--- src/rtl/axi_vga_pkg.sv ---
// Shared types and helpers for the VGA pixel path: pixel formats, bits per pixel
// and colour-field widening/narrowing.
package axi_vga_pkg;

  typedef enum logic [1:0] {
    PixRgb565   = 2'd0,
    PixXrgb8888 = 2'd1,
    PixRgb332   = 2'd2,
    PixPal4     = 2'd3
  } pix_mode_e;

  function automatic int bpp(pix_mode_e mode);
    case (mode)
      PixRgb565:   return 16;
      PixXrgb8888: return 32;
      PixRgb332:   return 8;
      default:     return 4;
    endcase
  endfunction

  // Result is right-aligned in the low dst_w bits. Narrowing keeps the field MSBs;
  // widening repeats the field from its MSB downwards until dst_w bits are filled.
  function automatic logic [7:0] expand(logic [7:0] field, int src_w, int dst_w);
    logic [7:0] res;
    res = '0;
    for (int i = 0; i < 8; i++) begin
      if (i < dst_w) res[3'(dst_w - 1 - i)] = field[3'(src_w - 1 - (i % src_w))];
    end
    return res;
  endfunction

endpackage

--- src/rtl/axi_vga_palette.sv ---
// 16-entry x 24-bit colour palette: one write port, one combinational read port.
// A read in the same cycle as a write to that entry returns the previous contents.
module axi_vga_palette (
  input  logic        clk,
  input  logic        rst,
  input  logic        we,
  input  logic [3:0]  waddr,
  input  logic [23:0] wdata,
  input  logic [3:0]  raddr,
  output logic [23:0] rdata
);

  logic [23:0] mem_q [16];

  always_ff @(posedge clk) begin
    if (rst) begin
      for (int e = 0; e < 16; e++) mem_q[e] <= '0;
    end else if (we) begin
      mem_q[waddr] <= wdata;
    end
  end

  assign rdata = mem_q[raddr];

endmodule

--- src/rtl/axi_vga_pixel_unpacker.sv ---
// Unpacks framebuffer words into one pixel per cycle in RGB565, XRGB8888, RGB332
// or 4bpp-palette format, LSB pixel first, for the VGA timing stage.
module axi_vga_pixel_unpacker
  import axi_vga_pkg::*;
#(
  parameter int DataWidth  = 64,
  parameter int RedWidth   = 8,
  parameter int GreenWidth = 8,
  parameter int BlueWidth  = 8
) (
  input  logic                  clk_i,
  input  logic                  rst_i,
  input  logic [1:0]            mode_i,
  input  logic                  flush_i,
  input  logic [DataWidth-1:0]  word_i,
  input  logic                  word_last_i,
  input  logic                  word_valid_i,
  output logic                  word_ready_o,
  input  logic                  pal_we_i,
  input  logic [3:0]            pal_addr_i,
  input  logic [23:0]           pal_data_i,
  output logic [RedWidth-1:0]   red_o,
  output logic [GreenWidth-1:0] green_o,
  output logic [BlueWidth-1:0]  blue_o,
  output logic                  last_o,
  output logic                  valid_o,
  input  logic                  ready_i
);

  localparam int IdxW = $clog2(DataWidth / 4) + 1;

  logic [DataWidth-1:0] word_q;
  logic                 last_q;
  logic                 full_q;
  logic                 frame_start_q;
  logic [IdxW-1:0]      idx_q;
  pix_mode_e            mode_q;

  logic [IdxW-1:0] idx_last;
  logic            at_end;
  logic            pix_fire;
  logic            word_fire;
  int              shamt;
  logic [23:0]     pix_bits;
  logic [23:0]     pal_rgb;
  logic [7:0]      red8;
  logic [7:0]      green8;
  logic [7:0]      blue8;

  // Both streams use valid/ready: a transfer happens on a rising clk_i edge where
  // valid and ready are both high; a raised valid and its payload hold until then.
  always_comb begin
    idx_last = IdxW'(DataWidth / bpp(mode_q) - 1);
  end

  assign at_end       = (idx_q == idx_last);
  assign pix_fire     = full_q && ready_i;
  assign word_ready_o = !flush_i && (!full_q || (ready_i && at_end));
  assign word_fire    = word_valid_i && word_ready_o;
  assign valid_o      = full_q;
  assign last_o       = last_q && at_end;

  always_ff @(posedge clk_i) begin
    if (rst_i) begin
      word_q        <= '0;
      last_q        <= 1'b0;
      full_q        <= 1'b0;
      frame_start_q <= 1'b1;
      idx_q         <= '0;
      mode_q        <= PixRgb565;
    end else if (flush_i) begin
      full_q        <= 1'b0;
      idx_q         <= '0;
      frame_start_q <= 1'b1;
    end else if (word_fire) begin
      // Accepting while full only happens on the final pixel, so nothing is lost.
      word_q        <= word_i;
      last_q        <= word_last_i;
      full_q        <= 1'b1;
      idx_q         <= '0;
      frame_start_q <= word_last_i;
      if (frame_start_q) mode_q <= pix_mode_e'(mode_i);
    end else if (pix_fire) begin
      if (at_end) begin
        full_q <= 1'b0;
        idx_q  <= '0;
      end else begin
        idx_q <= idx_q + 1'b1;
      end
    end
  end

  always_comb begin
    shamt    = int'(idx_q) * bpp(mode_q);
    pix_bits = 24'(word_q >> shamt);
    red8     = '0;
    green8   = '0;
    blue8    = '0;
    case (mode_q)
      PixRgb565: begin
        red8   = expand({3'b0, pix_bits[15:11]}, 5, RedWidth);
        green8 = expand({2'b0, pix_bits[10:5]},  6, GreenWidth);
        blue8  = expand({3'b0, pix_bits[4:0]},   5, BlueWidth);
      end
      PixXrgb8888: begin
        red8   = expand(pix_bits[23:16], 8, RedWidth);
        green8 = expand(pix_bits[15:8],  8, GreenWidth);
        blue8  = expand(pix_bits[7:0],   8, BlueWidth);
      end
      PixRgb332: begin
        red8   = expand({5'b0, pix_bits[7:5]}, 3, RedWidth);
        green8 = expand({5'b0, pix_bits[4:2]}, 3, GreenWidth);
        blue8  = expand({6'b0, pix_bits[1:0]}, 2, BlueWidth);
      end
      default: begin
        red8   = expand(pal_rgb[23:16], 8, RedWidth);
        green8 = expand(pal_rgb[15:8],  8, GreenWidth);
        blue8  = expand(pal_rgb[7:0],   8, BlueWidth);
      end
    endcase
  end

  assign red_o   = red8[RedWidth-1:0];
  assign green_o = green8[GreenWidth-1:0];
  assign blue_o  = blue8[BlueWidth-1:0];

  axi_vga_palette u_palette (
    .clk   (clk_i),
    .rst   (rst_i),
    .we    (pal_we_i),
    .waddr (pal_addr_i),
    .wdata (pal_data_i),
    .raddr (pix_bits[3:0]),
    .rdata (pal_rgb)
  );

endmodule
--- config.mk ---
export PLATFORM = ihp-sg13g2
export DESIGN_NAME = axi_vga_pixel_unpacker
export DESIGN_NICKNAME = d
export VERILOG_FILES = /design/src/rtl/axi_vga_pkg.sv /design/src/rtl/axi_vga_palette.sv /design/src/rtl/axi_vga_pixel_unpacker.sv
export SDC_FILE = /design/constraint.sdc
export NUM_CORES = 1
export LEC_CHECK = 0
export BUFFER_PORTS_ARGS = -buffer_cell sg13g2_buf_1
export CORE_AREA = 30 30 291 294
export DETAILED_ROUTE_END_ITERATION = 6
export DIE_AREA = 0 0 321 324
export SYNTH_ARGS = -nofsm -noshare
export SYNTH_HDL_FRONTEND = slang
export SYNTH_SLANG_ARGS = --single-unit
export TNS_END_PERCENT = 20
--- constraint.sdc ---
create_clock -name clk_i -period 3.1 [get_ports clk_i]
set_clock_uncertainty 0.15 [all_clocks]
set_input_delay 0.465 -clock clk_i [delete_from_list [all_inputs] [get_ports clk_i]]
set_output_delay 0.465 -clock clk_i [all_outputs]
set_load 0.05 [all_outputs]
--- ihp-sg13g2_excerpts/config.mk ---
# Some lines of ihp-sg13g2/config.mk
# The design's config.mk overrides what is set with ?=.
export DONT_USE_CELLS += \
sg13g2_lgcp_1 \
sg13g2_sighold \
sg13g2_slgcp_1 \
sg13g2_dfrbp_2
export IO_PLACER_V ?= Metal2
export IO_PLACER_H ?= Metal3
export MIN_ROUTING_LAYER    ?= Metal2
export MAX_ROUTING_LAYER    ?= Metal5
--- ihp-sg13g2_excerpts/tech.lef ---
# Some lines of ihp-sg13g2/lef/sg13g2_tech.lef
LAYER Metal2
  TYPE ROUTING ;
  DIRECTION VERTICAL ;
  PITCH 0.48 ;
  WIDTH 0.20 ;
END Metal2
LAYER Metal3
  TYPE ROUTING ;
  DIRECTION HORIZONTAL ;
  PITCH 0.42 ;
  WIDTH 0.20 ;
END Metal3
LAYER Metal4
  TYPE ROUTING ;
  DIRECTION VERTICAL ;
  PITCH 0.48 ;
  WIDTH 0.20 ;
END Metal4
LAYER Metal5
  TYPE ROUTING ;
  DIRECTION HORIZONTAL ;
  PITCH 0.42 ;
  WIDTH 0.20 ;
END Metal5
# Some lines of ihp-sg13g2/lef/sg13g2_stdcell.lef
SITE CoreSite
  CLASS CORE ;
  SIZE 0.48 BY 3.78 ;
END CoreSite
--- ihp-sg13g2_excerpts/setRC.tcl ---
# Some lines of ihp-sg13g2/setRC.tcl
# Resistance in kohm and capacitance in pF, per um of wire. Final timing uses extracted values instead.
set_layer_rc -layer Metal2 -resistance 2.53519E-03 -capacitance 1.69121E-04
set_layer_rc -layer Metal3 -resistance 1.54329E-03 -capacitance 1.82832E-04
set_layer_rc -layer Metal4 -resistance 6.31424E-04 -capacitance 1.66454E-04
set_layer_rc -layer Metal5 -resistance 6.84051E-04 -capacitance 8.57431E-05
set_wire_rc -signal -resistance 2.07259E-03 -capacitance 1.73072E-04
set_wire_rc -clock -resistance 2.48603E-03 -capacitance 1.44812E-04
--- ihp-sg13g2_excerpts/cells.lib ---
/* An excerpt, not the whole library; the values are those that the flow read. It holds, for a
   selection of cell families, the type with the most total area after synthesis. Some cells of the
   worst setup path after layout are included. Delay tables are given for some arcs of that path.
   Other cells, attributes and tables are omitted. */
/* ihp-sg13g2/lib/sg13g2_stdcell_typ_1p20V_25C.lib */
library (sg13g2_stdcell_typ_1p20V_25C) {
  delay_model : table_lookup;
  capacitive_load_unit (1,pf);
  leakage_power_unit : "1pW";
  time_unit : "1ns";
  voltage_unit : "1V";
  input_threshold_pct_fall : 50;
  input_threshold_pct_rise : 50;
  nom_temperature : 25;
  nom_voltage : 1.2;
  output_threshold_pct_fall : 50;
  output_threshold_pct_rise : 50;
  slew_lower_threshold_pct_fall : 20;
  slew_lower_threshold_pct_rise : 20;
  slew_upper_threshold_pct_fall : 80;
  slew_upper_threshold_pct_rise : 80;
  operating_conditions (sg13g2_stdcell_typ_1p20V_25C) {
    process : 1;
    temperature : 25;
    voltage : 1.2;
  }
  lu_table_template (TIMING_DELAY_7x7ds1) {
    variable_1 : input_net_transition;
    variable_2 : total_output_net_capacitance;
  }
  cell (sg13g2_a21oi_1) {
    area : 9.072;
    cell_leakage_power : 114.477;
    pin (Y) {
      direction : "output";
      function : "!((A1*A2)+B1)";
      max_capacitance : 0.3;
    }
    pin (A1) {
      direction : "input";
      capacitance : 0.00301392;
    }
    pin (A2) {
      direction : "input";
      capacitance : 0.00304949;
    }
    pin (B1) {
      direction : "input";
      capacitance : 0.00287829;
    }
  }
  cell (sg13g2_buf_8) {
    area : 23.5872;
    pin (X) {
      direction : "output";
      function : "A";
      max_capacitance : 2.4;
      timing () {
        related_pin : "A";
        timing_sense : positive_unate;
        timing_type : combinational;
        cell_fall (TIMING_DELAY_7x7ds1) {
          index_1 ("0.0186, 0.0966, 0.174, 0.3294, 0.6408, 1.263, 2.5074");
          index_2 ("0.001, 0.1872, 0.312, 0.5184, 0.864, 1.44, 2.4");
          values ( \
            "0.0630408, 0.128584, 0.164302, 0.222447, 0.319423, 0.480942, 0.749679", \
            "0.100198, 0.166951, 0.202729, 0.260967, 0.357986, 0.519298, 0.787991", \
            "0.124937, 0.193854, 0.229647, 0.287936, 0.384826, 0.546217, 0.814808", \
            "0.160674, 0.234479, 0.270332, 0.328381, 0.425315, 0.58644, 0.855168", \
            "0.209615, 0.292884, 0.329405, 0.386781, 0.483137, 0.643491, 0.912004", \
            "0.270826, 0.368124, 0.405768, 0.465241, 0.5607, 0.720198, 0.98756", \
            "0.347584, 0.465706, 0.509064, 0.569767, 0.666411, 0.82741, 1.09411" \
          );
        }
      }
    }
    pin (A) {
      direction : "input";
      capacitance : 0.00856578;
    }
  }
  cell (sg13g2_dfrbpq_1) {
    area : 48.9888;
    cell_leakage_power : 510.516;
    pin (Q) {
      direction : "output";
      function : "IQ";
      max_capacitance : 0.3;
    }
    pin (CLK) {
      direction : "input";
      capacitance : 0.00276968;
    }
    pin (D) {
      direction : "input";
      capacitance : 0.00141962;
    }
    pin (RESET_B) {
      direction : "input";
      capacitance : 0.00508666;
    }
    ff (IQ,IQN) {
      clear : "RESET_B'";
      clocked_on : "CLK";
      next_state : "D";
    }
  }
  cell (sg13g2_mux2_1) {
    area : 18.144;
    cell_leakage_power : 246.339;
    pin (X) {
      direction : "output";
      function : "(!S*A0)+(S*A1)";
      max_capacitance : 0.3;
    }
    pin (A0) {
      direction : "input";
      capacitance : 0.00278055;
    }
    pin (A1) {
      direction : "input";
      capacitance : 0.00288461;
    }
    pin (S) {
      direction : "input";
      capacitance : 0.00505031;
    }
  }
  cell (sg13g2_nand2_1) {
    area : 7.2576;
    cell_leakage_power : 81.2456;
    pin (Y) {
      direction : "output";
      function : "!(A*B)";
      max_capacitance : 0.3;
    }
    pin (A) {
      direction : "input";
      capacitance : 0.00288593;
    }
    pin (B) {
      direction : "input";
      capacitance : 0.00297812;
    }
  }
  cell (sg13g2_nor3_2) {
    area : 16.3296;
    pin (Y) {
      direction : "output";
      function : "!(A+B+C)";
      max_capacitance : 0.6;
      timing () {
        related_pin : "C";
        timing_sense : negative_unate;
        timing_type : combinational;
        cell_rise (TIMING_DELAY_7x7ds1) {
          index_1 ("0.0186, 0.0966, 0.174, 0.3294, 0.6408, 1.263, 2.5074");
          index_2 ("0.001, 0.0468, 0.078, 0.1296, 0.216, 0.36, 0.6");
          values ( \
            "0.0462979, 0.253526, 0.390759, 0.617562, 0.997037, 1.62928, 2.68308", \
            "0.0695274, 0.282839, 0.420789, 0.648393, 1.02916, 1.66096, 2.71514", \
            "0.0837911, 0.313448, 0.451341, 0.678827, 1.05892, 1.69223, 2.74592", \
            "0.103388, 0.372808, 0.514885, 0.74282, 1.1224, 1.75539, 2.80949", \
            "0.131708, 0.469908, 0.631673, 0.872589, 1.25616, 1.88833, 2.94145", \
            "0.171893, 0.606864, 0.806901, 1.08925, 1.50625, 2.1514, 3.20189", \
            "0.229713, 0.794729, 1.05377, 1.40776, 1.91268, 2.63493, 3.73142" \
          );
        }
      }
    }
    pin (A) {
      direction : "input";
      capacitance : 0.00575969;
    }
    pin (B) {
      direction : "input";
      capacitance : 0.0057518;
    }
    pin (C) {
      direction : "input";
      capacitance : 0.00557185;
    }
  }
  cell (sg13g2_o21ai_1) {
    area : 9.072;
    cell_leakage_power : 126.64;
    pin (Y) {
      direction : "output";
      function : "!((A1+A2)*B1)";
      max_capacitance : 0.3;
    }
    pin (A1) {
      direction : "input";
      capacitance : 0.00337155;
    }
    pin (A2) {
      direction : "input";
      capacitance : 0.0033406;
    }
    pin (B1) {
      direction : "input";
      capacitance : 0.00320963;
    }
  }
}
Word level (Yosys, flattened, before mapping)
Memories as Yosys holds them, arrays and structs flattened.
Cells that the tools add are included.
- register bits: 74
- memories kept: 1
- memory bits (writable): 384
- logic and storage cells: 49
- bitwise operators: 1
- shifts and indexed selects: 1
- mux-type cells: 16
- reduce and logical (&&, ||, !) cells: 17
- equal/unequal tests: 3
- multiply operators: 1
- div/mod/pow operators: 1
- $add $sub $neg: 2
- memories (memory ; words ; width ; rd ports ; clocked after memory_dff ; wr ports ; RTL line ; source):
    u_palette.mem_q ; 16 ; 24 ; 1 ; 0 ; 16 ; axi_vga_palette.sv:13 ; logic [23:0] mem_q [16];
- operators by type and width (kind ; number):
    right shift 64 x 32 -> 20 bit ; 1
    case mux 4 bit (3 select lines) ; 3
    divider 8 x 32 -> 32 bit, first input constant ; 1
    multiplier 6 x 32 -> 32 bit ; 1
    two-way mux 24 bit ; 1
    OR reduction 24 bit ; 1
    case mux 6 bit (3 select lines) ; 1
    two-way mux 1 bit ; 9
    adder 5 x 1 -> 5 bit, second input constant ; 1
    equality test 5 bit ; 1
    logical AND 1 bit ; 5
    two-way mux 5 bit ; 1
    subtractor 5 x 2 -> 5 bit, second input constant ; 1
    two-way mux 4 bit ; 1
    AND reduction 2 bit ; 2
    nonzero test 2 bit ; 2
    AND reduction 3 bit ; 1
    OR reduction 3 bit ; 1
    equality test 2 x 1 -> 1 bit, second input constant ; 1
    equality test 2 bit, second input constant ; 1
    zero test 1 bit ; 2
    zero test 2 bit ; 1
    OR reduction 2 bit ; 1
    logical OR 1 bit ; 1
    NOT 1 bit ; 1

Longest topological paths before layout
- depth after elaboration: 11
- depth in mapped cells: 17

By module
Synthesis repeated with hierarchy kept, for this count alone.
- cell total of the unflattened synthesis: 2272
- area total of the unflattened synthesis: 48062.7 um^2
- modules (own cells, without submodules) (module ; cells each ; sequential area each (um^2) ; instances ; area an instance (um^2)):
    axi_vga_palette ; 1530 ; 18811.7 ; 1 ; 36427.7
    axi_vga_pixel_unpacker ; 742 ; 3625.2 ; 1 ; 11635.0

Worst setup path after synthesis
Ideal clock, no wire load.
- path kind: flip-flop to output port
- start: register idx_q[2]
- end: output port blue_o[1]
- path slack: 0.302 ns
- stages on the path, launching flop included: 15
- data arrival time: 2.183 ns
- cells stage by stage: dfrbpq_1 -> buf_16 -> a21o_1 -> buf_4 -> a22oi_1 -> buf_4 -> nor2b_2 -> nand4_1 -> a221oi_1 -> buf_8 -> or2_2 -> buf_8 -> nor2_2 -> or4_1 -> a221oi_1
- word-level cells in the longest chain between the ends: 4
- ends and longest elaborated chain (item ; RTL line ; source):
    start: declaration ; axi_vga_pixel_unpacker.sv:36 ; logic [IdxW-1:0] idx_q;
    start signal: assignment ; axi_vga_pixel_unpacker.sv:88 ; idx_q <= idx_q + 1'b1;
    multiplier 6 x 32 -> 32 bit * ; axi_vga_pixel_unpacker.sv:94 ; shamt = int'(idx_q) * bpp(mode_q);
    right shift 64 x 32 -> 20 bit * ; axi_vga_pixel_unpacker.sv:95 ; pix_bits = 24'(word_q >> shamt);
    memory read (16 x 24 bit) ; - ;
    case mux 4 bit (3 select lines) * ; axi_vga_pixel_unpacker.sv:99 ; case (mode_q)
    end: declaration ; axi_vga_pixel_unpacker.sv:24 ; output logic [BlueWidth-1:0] blue_o,
Mark *: on every way between the ends. The rest lies on a longest branch, timed or not.

Worst setup path after layout
- start: register mode_q[1]
- end: output port blue_o[0]
- word-level cells in the longest chain between the ends: 6
- elaborated cells between the ends (all ways): 8
- ends and longest elaborated chain (item ; RTL line ; source):
    start: declaration ; axi_vga_pixel_unpacker.sv:37 ; pix_mode_e mode_q;
    start signal: assignment ; axi_vga_pixel_unpacker.sv:70 ; mode_q <= PixRgb565;
    start signal: assignment ; axi_vga_pixel_unpacker.sv:82 ; if (frame_start_q) mode_q <= pix_mode_e'(mode_i);
    equality test 2 bit, or another cell as far along ; axi_vga_pkg.sv:13, axi_vga_pixel_unpacker.sv:99 ;
    case mux 6 bit (3 select lines) ; axi_vga_pkg.sv:13 ; case (mode)
    multiplier 6 x 32 -> 32 bit ; axi_vga_pixel_unpacker.sv:94 ;
    right shift 64 x 32 -> 20 bit ; axi_vga_pixel_unpacker.sv:95 ;
    memory read (16 x 24 bit) ; - ;
    case mux 4 bit (3 select lines) * ; axi_vga_pixel_unpacker.sv:99 ;
Marked as above.

Use of the excerpt's cells after synthesis
- instances and area (cell type ; number ; area of all instances (um^2)):
    dfrbpq_1 ; 266 ; 13031.0
    mux2_1 ; 143 ; 2594.6
    nand2_1 ; 351 ; 2547.4
    o21ai_1 ; 196 ; 1778.1
    a21oi_1 ; 126 ; 1143.1
    buf_8 ; 27 ; 636.9
    nor3_2 ; 2 ; 32.7
    other types (35) ; 831 ; 8568.5
    total ; 1942 ; 30332.2

Slew, load and delay along the final worst setup path
Loads are pin plus wire capacitance. Wire resistance can move a delay away from a plain table lookup.
- path kind: flip-flop to output port
- launch clock arrival: 0.3139 ns
- arcs (cell type ; pins ; transitions ; input wire delay (ns) ; slew at the input (ns) ; fanout ; load (pF) ; arc delay (ns)):
    dfrbpq_2 ; CLK->Q ; rise->fall ; 0.0000 ; 0.0255 ; 7 ; 0.0495 ; 0.2346
    buf_8 ; A->X ; fall->fall ; 0.0005 ; 0.0847 ; 6 ; 0.0336 ; 0.1060
    buf_8 ; A->X ; fall->fall ; 0.0004 ; 0.0294 ; 4 ; 0.0185 ; 0.0743
    nand3_1 ; C->Y ; fall->rise ; 0.0002 ; 0.0226 ; 2 ; 0.0068 ; 0.0498
    buf_2 ; A->X ; rise->rise ; 0.0001 ; 0.0562 ; 3 ; 0.0193 ; 0.1021
    nor2_2 ; A->Y ; rise->fall ; 0.0004 ; 0.0501 ; 1 ; 0.0079 ; 0.0442
    nor4_2 ; A->Y ; fall->rise ; 0.0001 ; 0.0286 ; 2 ; 0.0192 ; 0.2236
    a221oi_1 ; B2->Y ; rise->fall ; 0.0005 ; 0.2137 ; 1 ; 0.0079 ; 0.1451
    buf_2 ; A->X ; fall->fall ; 0.0001 ; 0.1174 ; 4 ; 0.0190 ; 0.1284
    nor3_2 ; C->Y ; fall->rise ; 0.0003 ; 0.0434 ; 3 ; 0.0248 ; 0.1619
    buf_2 ; A->X ; rise->rise ; 0.0006 ; 0.1898 ; 2 ; 0.0175 ; 0.1475
    mux2_1 ; S->X ; rise->fall ; 0.0002 ; 0.0512 ; 1 ; 0.0040 ; 0.1614
    mux2_1 ; A1->X ; fall->fall ; 0.0000 ; 0.0377 ; 1 ; 0.0117 ; 0.1404
    a221oi_1 ; B1->Y ; fall->rise ; 0.0002 ; 0.0590 ; 1 ; 0.0163 ; 0.2469
    nand4_1 ; A->Y ; rise->fall ; 0.0005 ; 0.2616 ; 1 ; 0.0080 ; 0.1858
    buf_2 ; A->X ; fall->fall ; 0.0001 ; 0.1529 ; 1 ; 0.0090 ; 0.1259
    buf_8 ; A->X ; fall->fall ; 0.0000 ; 0.0314 ; 1 ; 0.0557 ; 0.0879
- data arrival time: 2.6851 ns
- required time: 2.4850 ns
- path slack: -0.2001 ns

==> impl_results.md <==
* Top-area cell type share of the netlist area at 43.0%
* CP max stage delay at between 0.2 and 0.3 ns
* Part of the cycle the worst path needs at 106%
* Mapped Area at just over 0.03 mm²
* Final Slew Violations at 0
* CTS tree: built
* #FFs+latches synth at roughly 270
* Diodes inserted at 0
* Compound-Gate Fraction of Synth Area at around an eighth
* Share of power burned in registers at between 50% and 60%
* Worst setup endpoint: blue_o[0]
* I/O pin total at roughly 130
* Metal2 WL at between 30000 and 40000 µm
* Fmax at between 0.3 and 0.4 GHz
* Power Dens Cells at around 240 mW/mm²
* Vias in the first global route at about 15000
* Hold Worst Slack at 0.149 ns
* Worst min-delay path category: flip-flop to flip-flop
* Synth unique cells at 42
* Final setup margin at -0.200 ns
* Slew HR at between 70% and 80%
* Sequential share of the synthesized area at between 40% and 50%
* Status: complete, but fails checks
* Post-synthesis xor/xnor area fraction at 0.239%
* Cells after Synth at between 1500 and 2000
* Total gr overflow at 0
* CTS buffer count at 43
* Layout Nets at approximately 2600
* Worst path required time at between 2 and 2.5 ns
* Final WL at around 73000 µm
* Worst path most repeated cell: buf_2
* Routed wl Metal4 at 3370 µm
* Die width at 321 µm
* CP Class: flip-flop to primary output
* Layout cell share with drive strength beyond 1 at about 7.6%
* Critical Path Source: mode_q[1]
* Peak supply drop at 0.0216 V
* P_sw at 1.45 mW
* Simple-gate share of the synthesized area at between 20% and 30%
* Core Region at approximately 0.068 mm²
* CP Depth at 16
* Final instance area at 0.0361 mm²
* Layout fillers at a little under 4000
* First-pass GRT wire length at 109000 µm
* Antenna Violating Nets Remaining at 0
* Synth top area cells: dfrbpq_1 43%, mux2_1 8.6%, nand2_1 8.4%, o21ai_1 5.9%, nand2b_1 5.1%
* Routed WL per cell at a little under 30 µm
* R2R Setup Slk at 0.80 ns
* Starting Density at between 40 and 50%
* Worst EP arrival at 2.69 ns
* Placed Area at around 0.033 mm²
* DP HPWL at ~60000 µm
* Reg2reg path depth at 13
* CP cell instances: buf_8, buf_8, nand3_1, buf_2, nor2_2, nor4_2, a221oi_1, buf_2, nor3_2, buf_2, mux2_1, mux2_1, a221oi_1, nand4_1, buf_2, buf_8
* Reg-to-reg startpoint: mode_q[0]
* Main combinational cell family by area after synthesis: simple AND/OR/NAND/NOR gates
* Clk slew on worst S/H paths at about 0.030 ns
* Setup TNS at -1.72 ns
* Antenna violations before repair at 0
* RD Place Congestion at about 0.5
* Crit-path max FO at 7
* Slowest CP cell: a221oi_1
* Crit. End Element: primary output
* Clock Tree Root: buf_8
* Average size of a mapped cell at 15.6 µm²
* Routed Metal3 length at around 34000 µm
* Hold_buf cts at 0
* CP top delay family: buffers and inverters
* Crit path launch type: flip-flop
* Logic pwr share at 6.5%
* Net Sw Frac at between 10% and 20%
* Die Span Y at between 300 and 400 µm
* Die ar. at between 0.1 and 0.15 mm²
* Vias per inst at ~6
* RSZ-0062 raised after global routing: yes
* Critical path buffers and inverters at 7
* Commonest non-fill, non-tap cell in the layout: nand2_1
* FP Rows at between 60 and 70
* Htree depth at 3
* Failing checks: negative setup slack
* Max-fanout violation count at 0
* CTS Sinks at approximately 270
* Routed vias at ~15000
* Synth warnings at 1
* Lkg Pwr at ~2200 nW
* Reg2reg end: word_q[10]
* Main synth FF type: dfrbpq_1
* Largest net degree at the start of global routing at 9
* DRC viols at 0
* Max-cap violations at 0
* Pint at between 7 and 8 mW
* Tightest Pin Transition at 0.629 ns
* Syn-to-layout area delta at 18.9%
* Drt initial violations at 927
* Clk Latency, worst-skew pair at roughly 0.32 ns
* Setup-failing EPs final at 12
* Longest Clk Path Bufs at 3
* N_taps at 0
* Mux share of post-synthesis cell area at a little under an eighth
* Clk network pwr share at 37.6%
* Synth area leader: dfrbpq_1
* Buffers on Ports at 103
* Post-layout minimum cycle time at approximately 3.3 ns
* Most frequent cells in the layout: 350 x nand2_1, 349 x buf_1, 266 x tiehi
* Final Hold Viols at 0
* Pre-antenna DRT Iters at 5
* All-Layer GR Usage at about 9.0%
==> worst min-delay path by stage <==
stage | startpoint | end | cells past startpoint
after floorplan | u_palette.mem_q[6][3] | u_palette.mem_q[6][3] | 2
after global placement | u_palette.mem_q[2][3] | u_palette.mem_q[2][3] | 2
after detailed placement | u_palette.mem_q[9][8] | u_palette.mem_q[9][8] | 2
after CTS | word_i[37] | word_q[37] | 3
after global routing | word_i[62] | word_q[62] | 3
final | u_palette.mem_q[8][18] | u_palette.mem_q[8][18] | 2
==> area by class of cell <==
| cell class | count | area (µm²) | share of cell area [%] |
|---|---|---|---|
| tie | 278 | 2020 | 5.60 |
| timing repair buffer | 446 | 4130 | 11.4 |
| clock buffer | 50 | 2070 | 5.75 |
| multi-input combinational | 1396 | 14600 | 40.5 |
| sequential | 266 | 13000 | 36.2 |
| inverter | 34 | 194 | 0.538 |
==> power by group through the flow <==
stage,clock (mW),combinational [mW],sequential (mW)
5_1_grt,3.36,0.609,4.79
4_1_cts,3.23,0.548,4.78
6_report,3.21,0.558,4.78
2_1_floorplan,0,0.391,4.79
3_3_place_gp,0,0.522,4.82
3_5_place_dp,0,0.528,4.82
==> synth_stat cells, types with 2 or more instances <==
cell / n
nor2_1: 63
buf_2: 36
a21oi_1: 126
inv_2: 2
nor3_2: 2
nand4_1: 12
xnor2_1: 5
and2_1: 27
and4_1: 4
buf_1: 149
a22oi_1: 24
or2_1: 18
nand3b_1: 10
buf_8: 27
nor4_1: 14
nor3_1: 37
buf_4: 30
nor2_2: 3
and3_1: 14
a221oi_1: 25
nand2_1: 351
inv_1: 31
nand2b_1: 172
nand2_2: 2
or4_1: 6
dfrbpq_1: 266
a21o_1: 21
mux4_1: 25
mux2_1: 143
nand3_1: 41
buf_16: 2
or3_1: 5
nor2b_1: 42
o21ai_1: 196
nor4_2: 4
==> per-stage QoR <==
| stage | setup WS [ns] | util (%) | power, mW | cells |
|---|---|---|---|---|
| floorplan | 0.302 | - | 5.18 | 2218 |
| global placement | -0.0731 | 48.9 | 5.34 | 2373 |
| detailed placement | -0.0671 | 48.9 | 5.35 | 2373 |
| CTS | -0.192 | 53.0 | 8.56 | 2468 |
| global route | -0.393 | 53.0 | 8.75 | 2470 |
| finish | -0.200 | 53.0 | 8.55 | 2470 |
==> flip-flops by register name, summed over array words and instances (netlist names) <==
register / count
valid_o: 1
mode_q: 2
idx_q: 5
frame_start_q: 1
word_q: 64
last_q: 1
u_palette.mem_q: 192
==> logic make-up (layout without fill, tap and decap cells) <==
group | after synthesis | count (layout)
xor gates and xnor gates | 5 | 5
AOI/OAI and AO/OA | 393 | 393
DFF | 266 | 266
other | 2 | 278
and+or+nand+nor | 829 | 829
buffers and inverters | 278 | 530
muxes | 169 | 169
==> timing repair <==
item / 4_1_cts / 5_1_grt
gates resized for setup: 56 / 3
setup endpoints to repair: 12 / 12
pin swaps: 32 / 13
setup buffers: 45 / 2
==> routing by layer <==
| metal | global-route usage (%) | vias to the layer above | share of wire (%) |
|---|---|---|---|
| Metal4 | 0.406 | 15 | 4.6 |
| Metal5 | 0.0953 | - | 0.38 |
| Metal3 | 15.2 | 488 | 47 |
| Metal1 | - | 7544 | - |
| Metal2 | 20.7 | 6835 | 48 |
==> worst register-to-register path: stages, from the launching register on <==
cell      delay [ns]
dfrbpq_2        0.24
buf_8           0.11
buf_1           0.08
nand2b_1        0.12
or4_1           0.19
o21ai_1         0.06
nand3_1         0.26
a21oi_1         0.18
nand2_1         0.21
buf_1           0.20
buf_1           0.11
buf_1           0.13
nand2_1         0.07
a21oi_1         0.07
Power figures use the tool's default switching activity.
